File: src/rtl/actuator_executor.sv
// -----------------------------------------------------------------------------
// actuator_executor
//
// Turns the navigation FSM's level commands (avancar / girar / remover) into
// timed actuation bursts for the differential-drive pipe robot. Each burst is
// followed by an all-off dead-time. Busy and done are reported back to the
// navigation side.
//
// Ports:
//   clockc2      in   system clock, rising edge
//   reset        in   synchronous, active-high reset
//   avancar      in   forward-step command (level)
//   girar        in   right-pivot turn command (level)
//   remover      in   debris-removal command (level)
//   motor_l_en   out  left motor enable
//   motor_l_dir  out  left motor direction, 1 = forward
//   motor_r_en   out  right motor enable
//   motor_r_dir  out  right motor direction, 1 = forward
//   brush_en     out  removal brush enable
//   busy         out  burst or dead-time in progress
//   done         out  one-cycle pulse on the final burst cycle
//   cmd_conflict out  one-cycle pulse: several commands high at acceptance
//   step_count   out  [15:0] completed forward steps (ACTUATOR_ODOMETER_EN only)
//   turn_count   out  [15:0] completed turns         (ACTUATOR_ODOMETER_EN only)
//
// Optional feature macro: ACTUATOR_ODOMETER_EN adds saturating step/turn
// odometer counters. They increment on the done cycle of a FWD or TURN burst.
// -----------------------------------------------------------------------------
module actuator_executor #(
    parameter int STEP_CYCLES  = 8,
    parameter int TURN_CYCLES  = 12,
    parameter int CLEAN_CYCLES = 20,
    parameter int DEAD_CYCLES  = 2,
    parameter int CNT_W        = 8
) (
    input  logic        clockc2,
    input  logic        reset,
    input  logic        avancar,
    input  logic        girar,
    input  logic        remover,
    output logic        motor_l_en,
    output logic        motor_l_dir,
    output logic        motor_r_en,
    output logic        motor_r_dir,
    output logic        brush_en,
    output logic        busy,
    output logic        done,
    output logic        cmd_conflict
`ifdef ACTUATOR_ODOMETER_EN
    ,
    output logic [15:0] step_count,
    output logic [15:0] turn_count
`endif
);

    // Elaboration-time parameter sanity checks.
    localparam longint CNT_RANGE = longint'(1) << CNT_W;

    generate
        if (STEP_CYCLES < 1 || TURN_CYCLES < 1 || CLEAN_CYCLES < 1) begin : g_bad_len
            $error("actuator_executor: STEP/TURN/CLEAN_CYCLES must be >= 1");
        end
        if (DEAD_CYCLES < 0) begin : g_bad_dead
            $error("actuator_executor: DEAD_CYCLES must be >= 0");
        end
        if (longint'(STEP_CYCLES) > CNT_RANGE || longint'(TURN_CYCLES) > CNT_RANGE ||
            longint'(CLEAN_CYCLES) > CNT_RANGE || longint'(DEAD_CYCLES) > CNT_RANGE) begin : g_bad_cnt_w
            $error("actuator_executor: CNT_W too small for the configured cycle counts");
        end
    endgenerate

    // Counter load values are the length minus one. The counter then reaches 0
    // on the final cycle of a phase.
    localparam logic [CNT_W-1:0] STEP_LOAD  = CNT_W'(STEP_CYCLES - 1);
    localparam logic [CNT_W-1:0] TURN_LOAD  = CNT_W'(TURN_CYCLES - 1);
    localparam logic [CNT_W-1:0] CLEAN_LOAD = CNT_W'(CLEAN_CYCLES - 1);
    localparam logic [CNT_W-1:0] DEAD_LOAD  = CNT_W'((DEAD_CYCLES > 0) ? DEAD_CYCLES - 1 : 0);

    typedef enum logic [2:0] {
        S_IDLE,
        S_FWD,
        S_TURN,
        S_CLEAN,
        S_PAUSE
    } state_t;

    state_t           r_state;
    state_t           w_next_state;
    logic [CNT_W-1:0] r_cnt;
    logic [CNT_W-1:0] w_next_cnt;

    logic w_accept;   // this edge behaves as an IDLE edge (commands sampled)
    logic w_any_cmd;
    logic w_multi_cmd;
    logic w_next_burst;
    logic w_next_done;
    logic w_next_conflict;

    logic r_motor_l_en, r_motor_l_dir, r_motor_r_en, r_motor_r_dir;
    logic r_brush_en, r_busy, r_done, r_cmd_conflict;

    assign w_any_cmd   = avancar | girar | remover;
    assign w_multi_cmd = (avancar & girar) | (avancar & remover) | (girar & remover);

    // Next-state / counter logic.
    // NOTE: every signal driven here gets a default value first. This way no
    // path through the case leaves it unassigned and no latch is inferred.
    always_comb begin
        w_next_state = r_state;
        w_next_cnt   = r_cnt;
        w_accept     = 1'b0;

        unique case (r_state)
            S_IDLE: begin
                w_accept = 1'b1;
            end
            S_FWD, S_TURN, S_CLEAN: begin
                if (r_cnt == '0) begin
                    if (DEAD_CYCLES > 0) begin
                        w_next_state = S_PAUSE;
                        w_next_cnt   = DEAD_LOAD;
                    end else begin
                        // With no dead-time the burst end edge is already the
                        // first IDLE edge. This lets a held command chain with
                        // no gap.
                        w_accept = 1'b1;
                    end
                end else begin
                    w_next_cnt = r_cnt - 1'b1;
                end
            end
            S_PAUSE: begin
                // The edge that ends the pause is the first IDLE edge.
                if (r_cnt == '0) begin
                    w_accept = 1'b1;
                end else begin
                    w_next_cnt = r_cnt - 1'b1;
                end
            end
            default: begin
                w_next_state = S_IDLE;
                w_next_cnt   = '0;
            end
        endcase

        // Command acceptance with priority remover > girar > avancar.
        if (w_accept) begin
            if (remover) begin
                w_next_state = S_CLEAN;
                w_next_cnt   = CLEAN_LOAD;
            end else if (girar) begin
                w_next_state = S_TURN;
                w_next_cnt   = TURN_LOAD;
            end else if (avancar) begin
                w_next_state = S_FWD;
                w_next_cnt   = STEP_LOAD;
            end else begin
                w_next_state = S_IDLE;
                w_next_cnt   = '0;
            end
        end
    end

    // Outputs are decoded from the next state and then registered. The
    // actuation therefore appears in the cycle right after acceptance.
    assign w_next_burst    = (w_next_state == S_FWD) || (w_next_state == S_TURN) ||
                             (w_next_state == S_CLEAN);
    assign w_next_done     = w_next_burst && (w_next_cnt == '0);
    assign w_next_conflict = w_accept && w_multi_cmd;

    // NOTE: state registers use non-blocking assignments. Every flop then
    // samples pre-edge values, whatever the order of the statements.
    always_ff @(posedge clockc2) begin
        if (reset) begin
            r_state        <= S_IDLE;
            r_cnt          <= '0;
            r_motor_l_en   <= 1'b0;
            r_motor_l_dir  <= 1'b0;
            r_motor_r_en   <= 1'b0;
            r_motor_r_dir  <= 1'b0;
            r_brush_en     <= 1'b0;
            r_busy         <= 1'b0;
            r_done         <= 1'b0;
            r_cmd_conflict <= 1'b0;
        end else begin
            r_state        <= w_next_state;
            r_cnt          <= w_next_cnt;
            r_motor_l_en   <= (w_next_state == S_FWD) || (w_next_state == S_TURN);
            r_motor_l_dir  <= (w_next_state == S_FWD) || (w_next_state == S_TURN);
            r_motor_r_en   <= (w_next_state == S_FWD) || (w_next_state == S_TURN);
            r_motor_r_dir  <= (w_next_state == S_FWD);
            r_brush_en     <= (w_next_state == S_CLEAN);
            r_busy         <= (w_next_state != S_IDLE);
            r_done         <= w_next_done;
            r_cmd_conflict <= w_next_conflict;
        end
    end

    assign motor_l_en   = r_motor_l_en;
    assign motor_l_dir  = r_motor_l_dir;
    assign motor_r_en   = r_motor_r_en;
    assign motor_r_dir  = r_motor_r_dir;
    assign brush_en     = r_brush_en;
    assign busy         = r_busy;
    assign done         = r_done;
    assign cmd_conflict = r_cmd_conflict;

`ifdef ACTUATOR_ODOMETER_EN
    logic [15:0] r_step_count;
    logic [15:0] r_turn_count;

    // The counts update on the same edge that raises done. The new count is
    // therefore visible during the done cycle. Both counts saturate.
    always_ff @(posedge clockc2) begin
        if (reset) begin
            r_step_count <= '0;
            r_turn_count <= '0;
        end else begin
            if (w_next_done && (w_next_state == S_FWD) && (r_step_count != 16'hFFFF)) begin
                r_step_count <= r_step_count + 16'd1;
            end
            if (w_next_done && (w_next_state == S_TURN) && (r_turn_count != 16'hFFFF)) begin
                r_turn_count <= r_turn_count + 16'd1;
            end
        end
    end

    assign step_count = r_step_count;
    assign turn_count = r_turn_count;
`endif

endmodule
File: config.mk
export PLATFORM = ihp-sg13g2
export DESIGN_NAME = actuator_executor
export DESIGN_NICKNAME = d
export VERILOG_FILES = /design/src/rtl/actuator_executor.sv
export SDC_FILE = /design/constraint.sdc
export NUM_CORES = 1
export LEC_CHECK = 0
export BUFFER_PORTS_ARGS = -buffer_cell sg13g2_buf_2
export CAP_MARGIN = 20
export CELL_PAD_IN_SITES_DETAIL_PLACEMENT = 0
export CELL_PAD_IN_SITES_GLOBAL_PLACEMENT = 2
export CORE_MARGIN = 20
export CORE_UTILIZATION = 37
export DETAILED_ROUTE_END_ITERATION = 8
export PLACE_DENSITY = 0.85
export SYNTH_ARGS = -nofsm -noshare
export SYNTH_HDL_FRONTEND = slang
export SYNTH_SLANG_ARGS = --single-unit
File: constraint.sdc
create_clock -name clockc2 -period 1.2 [get_ports clockc2]
set_input_delay 0.12 -clock clockc2 [delete_from_list [all_inputs] [get_ports clockc2]]
set_output_delay 0.12 -clock clockc2 [all_outputs]
set_load 0.005 [all_outputs]
==> impl_metrics.yaml, run 1 <==
timing:
  fmax_mhz: 885
  finalClockSkew_ns: 0.0105
  drv_fanout: 0
  slew_viol_final: 0
  tightestPinTransition_ns: 0.209
  relSlewSlack_pct: 91.7
  rsz0062_at_grt: "true"
  setup_slack_ns: 0.0702
  final-hold-violation-count: 0
  setup_viol: 0
  post-route-period-util_pct: 94.2
  period_needed_ns: 1.13
placed_design:
  place.gp.congestion: 0.498
  dp_slack_ns: 0.0282
  place_hpwl_um: 2460
  place_inst: 142
  io_buffers: 12
floorplan:
  ios: 13
  nWellTaps: 0
  rows: 17
  die_y_um: 109
  die_area_um2: 11900
  start_util_pct: 40.1
  fp.coreArea_um2: 4410
  die_x_um: 109
logic_synthesis:
  netlist.area_leader.share_pct: 47.0
  ys_warn_count: 1
  seq_area_frac_synth_pct: 47.0
  synth_area_leader_cell: "dfrbpq_1"
  synth_cell_types: 31
  syn_avg_cell_area_um2: 15.8
  synth_area_um2: 1770
  synthCells: 112
  synth_area_leaders: "dfrbpq_1 (47%), nor2_1 (7.0%), o21ai_1 (4.6%)"
  synth-seq-cells: 17
clock_network:
  htree_levels: 2
  cts_hold_buf: 0
  cts_made_buffers: 5
  cts_root_buffer: "buf_2"
  clockBufferDepth: 2
  path_clk_slew_ns: 0.06
  tritoncts: "built"
  clock_sinks: 17
  insertion_delay_ns: 0.19
detailed_routing:
  ant_nets: 0
  first_pass_iters: 4
  drc: 0
  wire_per_inst_um: 20.2
  vias: 841
  drt_iter0_markers: 43
  viasPerCell: 5.43
  routed_wl_um: 3130
cells_and_area:
  layout.cells.most_common_list: "buf_2 (18), nor2_1 (17), tiehi (17)"
  syn_to_final_growth_pct: 18.3
  nets: 159
  diodes: 0
  final_common_cell: "buf_2"
  drive_gt1_share_pct: 18.7
  fin_cells: 155
setup_path:
  r2r_cells: 5
  path_max_fanout: 3
  endpoint_kind: "register"
  rrSetupSlack_ns: 0.07
  cp.arrival_ns: 1.20
  critPathRequiredTime_ns: 1.27
  start_kind: "register"
  reg2reg_from: "r_cnt[0]"
  critPathKind: "reg2reg"
  r2r-end: "done"
power:
  powerDensity_nw_per_um2: 1150
  power.leakage_nw: 149
  ir_drop_uv: 6230
min_path:
  whs_endpoint: "r_cnt[4]"
  min_path_type: "in2reg"
  hold_start: "reset"
  hold_depth: 2
run_status:
  status: "finished clean"
global_route:
  grt_pass1_vias: 886
  metal2_usage_pct: 10.2
  grt_max_degree: 9
  grt_overflow_total: 0
  grt_usage_pct: 3.96
  grtUsagemetal4_pct: 0
  grt-busiest-layer: "Metal2"
  use_metal3_pct: 6.16
  antenna_found_initial: 0
  grt_pass1_wl_um: 5180
run:
  cap_violations: 0
==> cells by family after synthesis <==
family / after synthesis / synth area share, %
buffers and inverters: 14 / 7.17
AO/OA/AOI/OAI: 23 / 13.2
other: 1 / 0.410
AND/OR/NAND/NOR: 52 / 28.1
XOR/XNOR: 5 / 4.10
flip-flops: 17 / 47.0
==> metrics by stage <==
stage / hold slack (ns) / power, mW / TNS [ns] / area [µm²] / util (%)
2_1_floorplan: 0.241 / 1.89 / 0 / 1890 / -
3_3_place_gp: 0.298 / 2.07 / 0 / 1970 / 44.7
3_5_place_dp: 0.295 / 2.07 / 0 / 1970 / 44.7
4_1_cts: 0.0842 / 2.30 / 0 / 2030 / 46.1
5_1_grt: 0.0777 / 2.58 / -0.0118 / 2100 / 47.5
6_report: 0.0956 / 2.41 / 0 / 2100 / 47.5
==> synthesized netlist by cell type, drive strengths merged <==
master	number
xor2	3
nand2	3
buf	6
and4	1
tiehi	1
dfrbpq	17
and2	5
a22oi	3
xnor2	2
nor4	4
or2	3
a221oi	2
nand4	2
nor3	5
inv	8
nor2	17
nand2b	5
nor2b	4
a21oi	7
o21ai	9
nand3b	1
a21o	2
nand3	1
or4	1
==> worst max path at each step <==
stage / endpoint / slack, ns / start
2_1_floorplan: done / 0.11 / r_cnt[0]
3_3_place_gp: done / 0.01 / r_cnt[4]
3_5_place_dp: done / 0.03 / r_cnt[4]
4_1_cts: done / 0.001 / r_cnt[4]
5_1_grt: done / -0.01 / r_cnt[1]
6_report: done / 0.07 / r_cnt[0]
==> where the power goes <==
group | switching, mW | total [mW] | internal (mW)
clock | 0.137 | 0.228 | 0.0904
combinational | 0.554 | 1.06 | 0.505
sequential | 0.0896 | 1.12 | 1.03
==> critical path: stages, from the launching register on <==
cell	delay, ns
dfrbpq_1	0.20
or4_1	0.25
nor3_2	0.12
a221oi_1	0.11
a221oi_1	0.13
and4_1	0.19
==> layout make-up <==
| type | instances | area [µm²] |
|---|---|---|
| Clock inverter | 3 | 16.3 |
| Sequential cell | 17 | 836 |
| Multi-Input combinational cell | 80 | 809 |
| Timing Repair Buffer | 25 | 221 |
| Fill cell | 282 | 2320 |
| Tie cell | 17 | 123 |
| Inverter | 8 | 43.5 |
| Clock buffer | 5 | 45.4 |
==> repair_timing <==
item	4_1_cts	5_1_grt
resized for setup	0	5
endpoints found under the setup margin	0	3
setup buffers	0	5
==> sequential cells by signal, summed over array words and instances, names as in the netlist <==
signal and count:
r_cnt 8, r_state 3, done 1, cmd_conflict 1
brush_en 1, motor_r_dir 1, busy 1, motor_r_en 1
==> layer usage <==
| metal | part of all wire, % | wire length (µm) |
|---|---|---|
| Metal4 | 2.0 | 63 |
| Metal5 | 0 | 0 |
| Metal2 | 57 | 1770 |
| Metal3 | 41 | 1290 |
No activity file was read; power rests on OpenSTA's default activity.
==> inputs of run 2 (changes only) <==
--- a/config.mk
+++ b/config.mk
@@ -5,12 +5,13 @@
 export SDC_FILE = /design/constraint.sdc
 export NUM_CORES = 1
 export LEC_CHECK = 0
+export ABC_AREA = 1
 export BUFFER_PORTS_ARGS = -buffer_cell sg13g2_buf_2
 export CAP_MARGIN = 20
 export CELL_PAD_IN_SITES_DETAIL_PLACEMENT = 0
 export CELL_PAD_IN_SITES_GLOBAL_PLACEMENT = 2
 export CORE_MARGIN = 20
-export CORE_UTILIZATION = 37
+export CORE_UTILIZATION = 36
 export DETAILED_ROUTE_END_ITERATION = 8
 export PLACE_DENSITY = 0.85
 export SYNTH_ARGS = -nofsm -noshare
==> run 2 against run 1 <==
Against the previous run: the run now ends with setup timing unresolved; critical path type unchanged; critical path depth increased by 6; synthesized cell count up 0.89%; sequential share of layout area fell by 3.1 points; final cell count rose by 17%; core utilization increased by 5.1 points.
==> impl_metrics.yaml, run 2 <==
power:
  powerDensity_nw_per_um2: 1240
  clkPwrFrac_pct: 7.8
  switching_share_pct: 35.0
  p_int_mw: 1.83
  ir_drop_uv: 7840
  combPwrFrac_pct: 52.1
  power_switching_mw: 0.987
  power.leakage_nw: 133
  seqPwrFrac_pct: 40.2
floorplan:
  rows: 17
  die_x_um: 108
  ios: 13
  nWellTaps: 0
  fp.coreArea_um2: 4320
  die_area_um2: 11600
  die_y_um: 108
  start_util_pct: 38.3
cells_and_area:
  diodes: 0
  largest_reg_flops: 8
  drive_gt1_share_pct: 28.2
  largestRegisters: "r_cnt: 8 flops, r_state: 3 flops"
  final_common_cell: "buf_1"
  layout.cells.most_common_list: "buf_1 (29), buf_2 (22), tiehi (17)"
  syn_to_final_growth_pct: 37.3
  largest_register: "r_cnt"
  nets: 185
  design_area_um2: 2270
global_route:
  grt_overflow_total: 0
  grt_usage_pct: 3.98
  grt_pass1_vias: 870
  grt_pass1_wl_um: 4800
  antenna_found_initial: 0
  grt_max_degree: 8
timing:
  rsz0062_at_grt: "true"
  finalClockSkew_ns: 0.00190
  setup_slack_ns: -0.114
  fmax_mhz: 761
  slew_viol_final: 0
  final-hold-violation-count: 0
  post-route-period-util_pct: 110
  hold_ws_ns: 0.0807
  drv_fanout: 0
  tightestPinTransition_ns: 0.203
  setup_viol: 11
  relSlewSlack_pct: 91.9
  period_needed_ns: 1.31
logic_synthesis:
  synth_area_um2: 1650
  synth_common_cells: "dfrbpq_1 (17), nand2_1 (17), inv_1 (14), nor2_1 (13)"
  synth_area_leader_cell: "dfrbpq_1"
  synthMuxAreaShare_pct: 0
  synthCells: 113
  synth_xor_area_share_pct: 1.76
  synth-seq-cells: 17
  synth_area_leaders: "dfrbpq_1 (50%), nand2_1 (7.5%), nor2_1 (5.7%)"
  ys_warn_count: 1
  synth_compound_area_share_pct: 8.23
  netlist.area_leader.share_pct: 50.4
  synth-simple-area-share_pct: 33.3
  syn_avg_cell_area_um2: 14.6
  synth_comb_area_leader: "simple AND/OR/NAND/NOR gates"
  synth_cell_types: 19
  synthFlopType: "dfrbpq_1"
  seq_area_frac_synth_pct: 50.4
clock_network:
  clockBufferDepth: 2
  clock_sinks: 17
  path_clk_slew_ns: 0.05
  insertion_delay_ns: 0.19
  cts_made_buffers: 5
  cts_root_buffer: "buf_2"
  tritoncts: "built"
  htree_levels: 2
placed_design:
  io_buffers: 12
  dp_slack_ns: -0.161
  place.gp.congestion: 0.496
  place_hpwl_um: 2380
  placed_area_um2: 2060
detailed_routing:
  drc: 0
  viasPerCell: 4.68
  wire_per_inst_um: 17.3
  routed_wl_um: 3130
  vias: 847
  drt_iter0_markers: 22
  first_pass_iters: 4
  ant_nets: 0
setup_path:
  critPathSlowestCell: "dfrbpq_2"
  critPathKind: "reg2reg"
  max_stage_delay_ns: 0.20
  endpoint_kind: "register"
  cp.arrival_ns: 1.39
  worstPathCellList: "nor2_2 > nand3_1 > buf_2 > nor4_2 > buf_1 > nand3_1 > a21oi_2 > nand2_2 > nor3_2 > nand2_2 > nor2b_2"
  critPathRequiredTime_ns: 1.27
  start_kind: "register"
  path_max_fanout: 2
run:
  cap_violations: 0
run_status:
  status: "complete, but fails checks"
  violations: "setup timing"
min_path:
  min_path_type: "in2reg"
==> run 2: power groups by stage <==
stage                     clock network (mW)  registers (mW)  logic (mW)
after global placement                     0            1.13        1.21
after floorplan                            0            1.13       0.728
after global routing                   0.259            1.14        1.63
final                                  0.220            1.13        1.47
after CTS                              0.234            1.13        1.32
after detailed placement                   0            1.14        1.22
==> run 2: per-stage QoR <==
step | TNS, ns | total power [mW] | cells | util (%)
finish | -0.378 | 2.82 | 181 | 52.6
global route | -1.81 | 3.04 | 181 | 52.6
CTS | -0.550 | 2.68 | 177 | 50.8
detailed placement | -0.535 | 2.36 | 165 | 47.7
global placement | -0.125 | 2.34 | 165 | 47.7
floorplan | -0.534 | 1.86 | 129 | -
==> run 2: final timing paths <==
check        slack [ns]     start  cells after the start    endpoint
min                0.08     reset                      2  r_state[1]
max               -0.11  r_cnt[0]                     11        done
min reg2reg        0.47  r_cnt[7]                      5    r_cnt[7]
max reg2reg       -0.11  r_cnt[0]                     11        done
==> run 2: cells by family (layout without fill, tap and decap cells) <==
group | after synthesis | after routing
and+or+nand+nor | 61 | 61
DFF | 17 | 17
buffers and inverters | 17 | 69
AOI/OAI and AO/OA | 15 | 15
xor gates and xnor gates | 2 | 2
other | 1 | 17
==> run 2: worst max-delay path, delay by kind of cell, from the launching register on <==
kind            cells  cell delay (ns)
compound gates      1             0.10
buf+inv             2             0.22
flops               1             0.20
simple gates        8             0.67
==> run 2: layout make-up <==
class / count / area (µm²)
Clock buffer: 5 / 45.4
Tie cell: 17 / 123
Timing Repair Buffer: 47 / 379
Sequential cell: 17 / 835
Clock inverter: 3 / 16.3
Multi-Input combinational cell: 78 / 793
Inverter: 14 / 78.0
Fill cell: 268 / 2050
==> run 2: layer usage <==
| layer | up-vias | wire [µm] | track usage [%] | share of wire, % |
|---|---|---|---|---|
| Metal2 | 352 | 1970 | 10.9 | 63 |
| Metal4 | 2 | 22 | 0 | 0.70 |
| Metal5 | - | 3 | 0 | 0.096 |
| Metal3 | 4 | 1140 | 5.73 | 36 |
| Metal1 | 489 | - | - | - |
==> run 2: what timing repair did <==
action | CTS | global route
pin swaps | 2 | 8
hold buffers | 0 | 0
resized for setup | 7 | 12
setup endpoints to repair | 11 | 13
setup buffers | 4 | 7
==> inputs of run 3 (changes only) <==
--- a/config.mk
+++ b/config.mk
@@ -11,9 +11,9 @@
 export CELL_PAD_IN_SITES_DETAIL_PLACEMENT = 0
 export CELL_PAD_IN_SITES_GLOBAL_PLACEMENT = 2
 export CORE_MARGIN = 20
-export CORE_UTILIZATION = 36
+export CORE_UTILIZATION = 39
 export DETAILED_ROUTE_END_ITERATION = 8
-export PLACE_DENSITY = 0.85
+export PLACE_DENSITY_LB_ADDON = 0.2
 export SYNTH_ARGS = -nofsm -noshare
 export SYNTH_HDL_FRONTEND = slang
 export SYNTH_SLANG_ARGS = --single-unit
==> constraint.sdc (replaced) <==
create_clock -name clockc2 -period 1.6 [get_ports clockc2]
set_input_delay 0.16 -clock clockc2 [delete_from_list [all_inputs] [get_ports clockc2]]
set_output_delay 0.16 -clock clockc2 [all_outputs]
set_load 0.005 [all_outputs]
==> run 3 against run 2 <==
Against the previous run: the flow now finishes without violations; non-clock buffer count down 31; sequential cell count unchanged; core utilization down 2.7 points; total power down 37%; via count down 12%; largest power group is now registers; fmax down 8.7%.
==> impl_metrics.yaml, run 3 (synthesized netlist as in run 2, its figures left out) <==
run_status:
  status: "finished clean"
setup_path:
  rrSetupSlack_ns: 0.16
  endpoint_kind: "register"
  max_stage_delay_ns: 0.21
  cp.arrival_ns: 1.50
  start_kind: "register"
  critPathSlowestCell: "dfrbpq_1"
  critPathMostFrequentCell: "nand2_2"
  critPathRequiredTime_ns: 1.66
  path_max_fanout: 5
  critical_path.top_delay_family: "simple AND/OR/NAND/NOR gates"
  cp.buffers_inverters: 1
  critPathKind: "reg2reg"
  worstPathCellList: "nor2_2 > nand3_1 > nor3_2 > nand3_1 > buf_4 > nand2_2 > nand3_1 > nand2_2 > nor2_2 > nand2_2 > nand2_2 > nand2_1"
global_route:
  grt_pass1_vias: 833
  antenna_found_initial: 0
  metal2_usage_pct: 10.6
  grt_overflow_total: 0
  grt-busiest-layer: "Metal2"
  grtUsagemetal4_pct: 0
  grt_pass1_wl_um: 4510
  use_metal3_pct: 5.91
  grt_max_degree: 9
  grt_usage_pct: 3.97
timing:
  finalClockSkew_ns: 0.00565
  setup_viol: 0
  fin_tns_setup_ns: 0
  relSlewSlack_pct: 89.6
  post-route-period-util_pct: 90.0
  final-hold-violation-count: 0
  slew_viol_final: 0
  setup_slack_ns: 0.160
  fmax_mhz: 695
  tightestPinTransition_ns: 0.260
  drv_fanout: 0
  period_needed_ns: 1.44
floorplan:
  ios: 13
  die_x_um: 105
  die_area_um2: 11000
  nWellTaps: 0
  start_util_pct: 42.2
  die_y_um: 105
  rows: 16
  fp.coreArea_um2: 3920
power:
  power.leakage_nw: 126
  seqPwrFrac_pct: 47.6
  p_int_mw: 1.18
  clkPwrFrac_pct: 9.1
  power_switching_mw: 0.596
  powerDensity_nw_per_um2: 909
  ir_drop_uv: 7340
  switching_share_pct: 33.6
  combPwrFrac_pct: 43.3
placed_design:
  dp_slack_ns: 0.0993
  place_inst: 140
  place_hpwl_um: 2210
  place.gp.congestion: 0.484
  io_buffers: 12
detailed_routing:
  wl_metal3_um: 1050
  wirelength_metal2_um: 1590
  wire_per_inst_um: 17.9
  viasPerCell: 4.98
  ant_nets: 0
  first_pass_iters: 4
  drc: 0
  routed_wl_um: 2690
  vias: 747
  wl_metal4_um: 48
  drt_iter0_markers: 24
clock_network:
  clockBufferDepth: 2
  tritoncts: "built"
  cts_made_buffers: 5
  cts_resized: 0
  clock_sinks: 17
  cts_root_buffer: "buf_2"
  insertion_delay_ns: 0.19
  path_clk_slew_ns: 0.05
  htree_levels: 2
cells_and_area:
  diodes: 0
  nets: 154
  drive_gt1_share_pct: 20.7
  largestRegisters: "r_cnt: 8 flops, r_state: 3 flops"
  largest_register: "r_cnt"
  layout.cells.most_common_list: "inv_1 (17), nand2_1 (17), dfrbpq_1 (17), tiehi (17), buf_2 (17)"
  fin_cells: 150
  largest_reg_flops: 8
  syn_to_final_growth_pct: 18.2
run:
  cap_violations: 0
min_path:
  min_path_type: "in2reg"
==> run 3: power by group through the flow <==
stage                     clock network [mW]  registers (mW)  logic [mW]
after floorplan                            0           0.845       0.546
after global placement                     0           0.852       0.738
after detailed placement                   0           0.854       0.732
after CTS                              0.172           0.845       0.735
after global routing                   0.194           0.857       0.866
final                                  0.162           0.845       0.768
==> run 3: worst paths after layout <==
path,to,cells after the start,startpoint
setup reg to reg,busy,12,r_cnt[0]
hold / removal,r_cnt[1],2,reset
setup / recovery,busy,12,r_cnt[0]
hold reg to reg,r_cnt[7],4,r_cnt[7]
==> run 3: what timing repair did <==
action / 4_1_cts / 5_1_grt
endpoints found under the setup margin: 0 / 5
endpoints found under the hold margin: 0 / 0
hold buffers: 0 / 0
setup buffers: 0 / 2
==> run 3: layout make-up <==
cell class | count | area (µm²)
inverter | 14 | 76.2
fill | 258 | 1970
multi-input combinational | 78 | 715
clock buffer | 5 | 45.4
clock inverter | 3 | 16.3
sequential | 17 | 833
tie | 17 | 123
timing repair buffer | 16 | 145
==> run 3: stage by stage <==
stage | instance area [µm²] | util, % | power [mW] | hold WS, ns
after floorplan | 1770 | - | 1.39 | 0.221
after global placement | 1870 | 47.7 | 1.59 | 0.349
after detailed placement | 1870 | 47.7 | 1.59 | 0.346
after CTS | 1930 | 49.3 | 1.75 | 0.135
after global routing | 1950 | 49.9 | 1.92 | 0.127
final | 1950 | 49.9 | 1.78 | 0.144
==> run 3: worst reg2reg max path, delay by kind of cell (launching register included) <==
family        cells  stage delay, ns
flops             1            0.21
simple gates     11            1.02
buf+inv           1            0.10
==> run 3: routing by layer <==
metal	vias up	share of wire (%)
Metal5	-	0
Metal4	0	1.8
Metal3	6	39
Metal2	313	59
Metal1	428	-
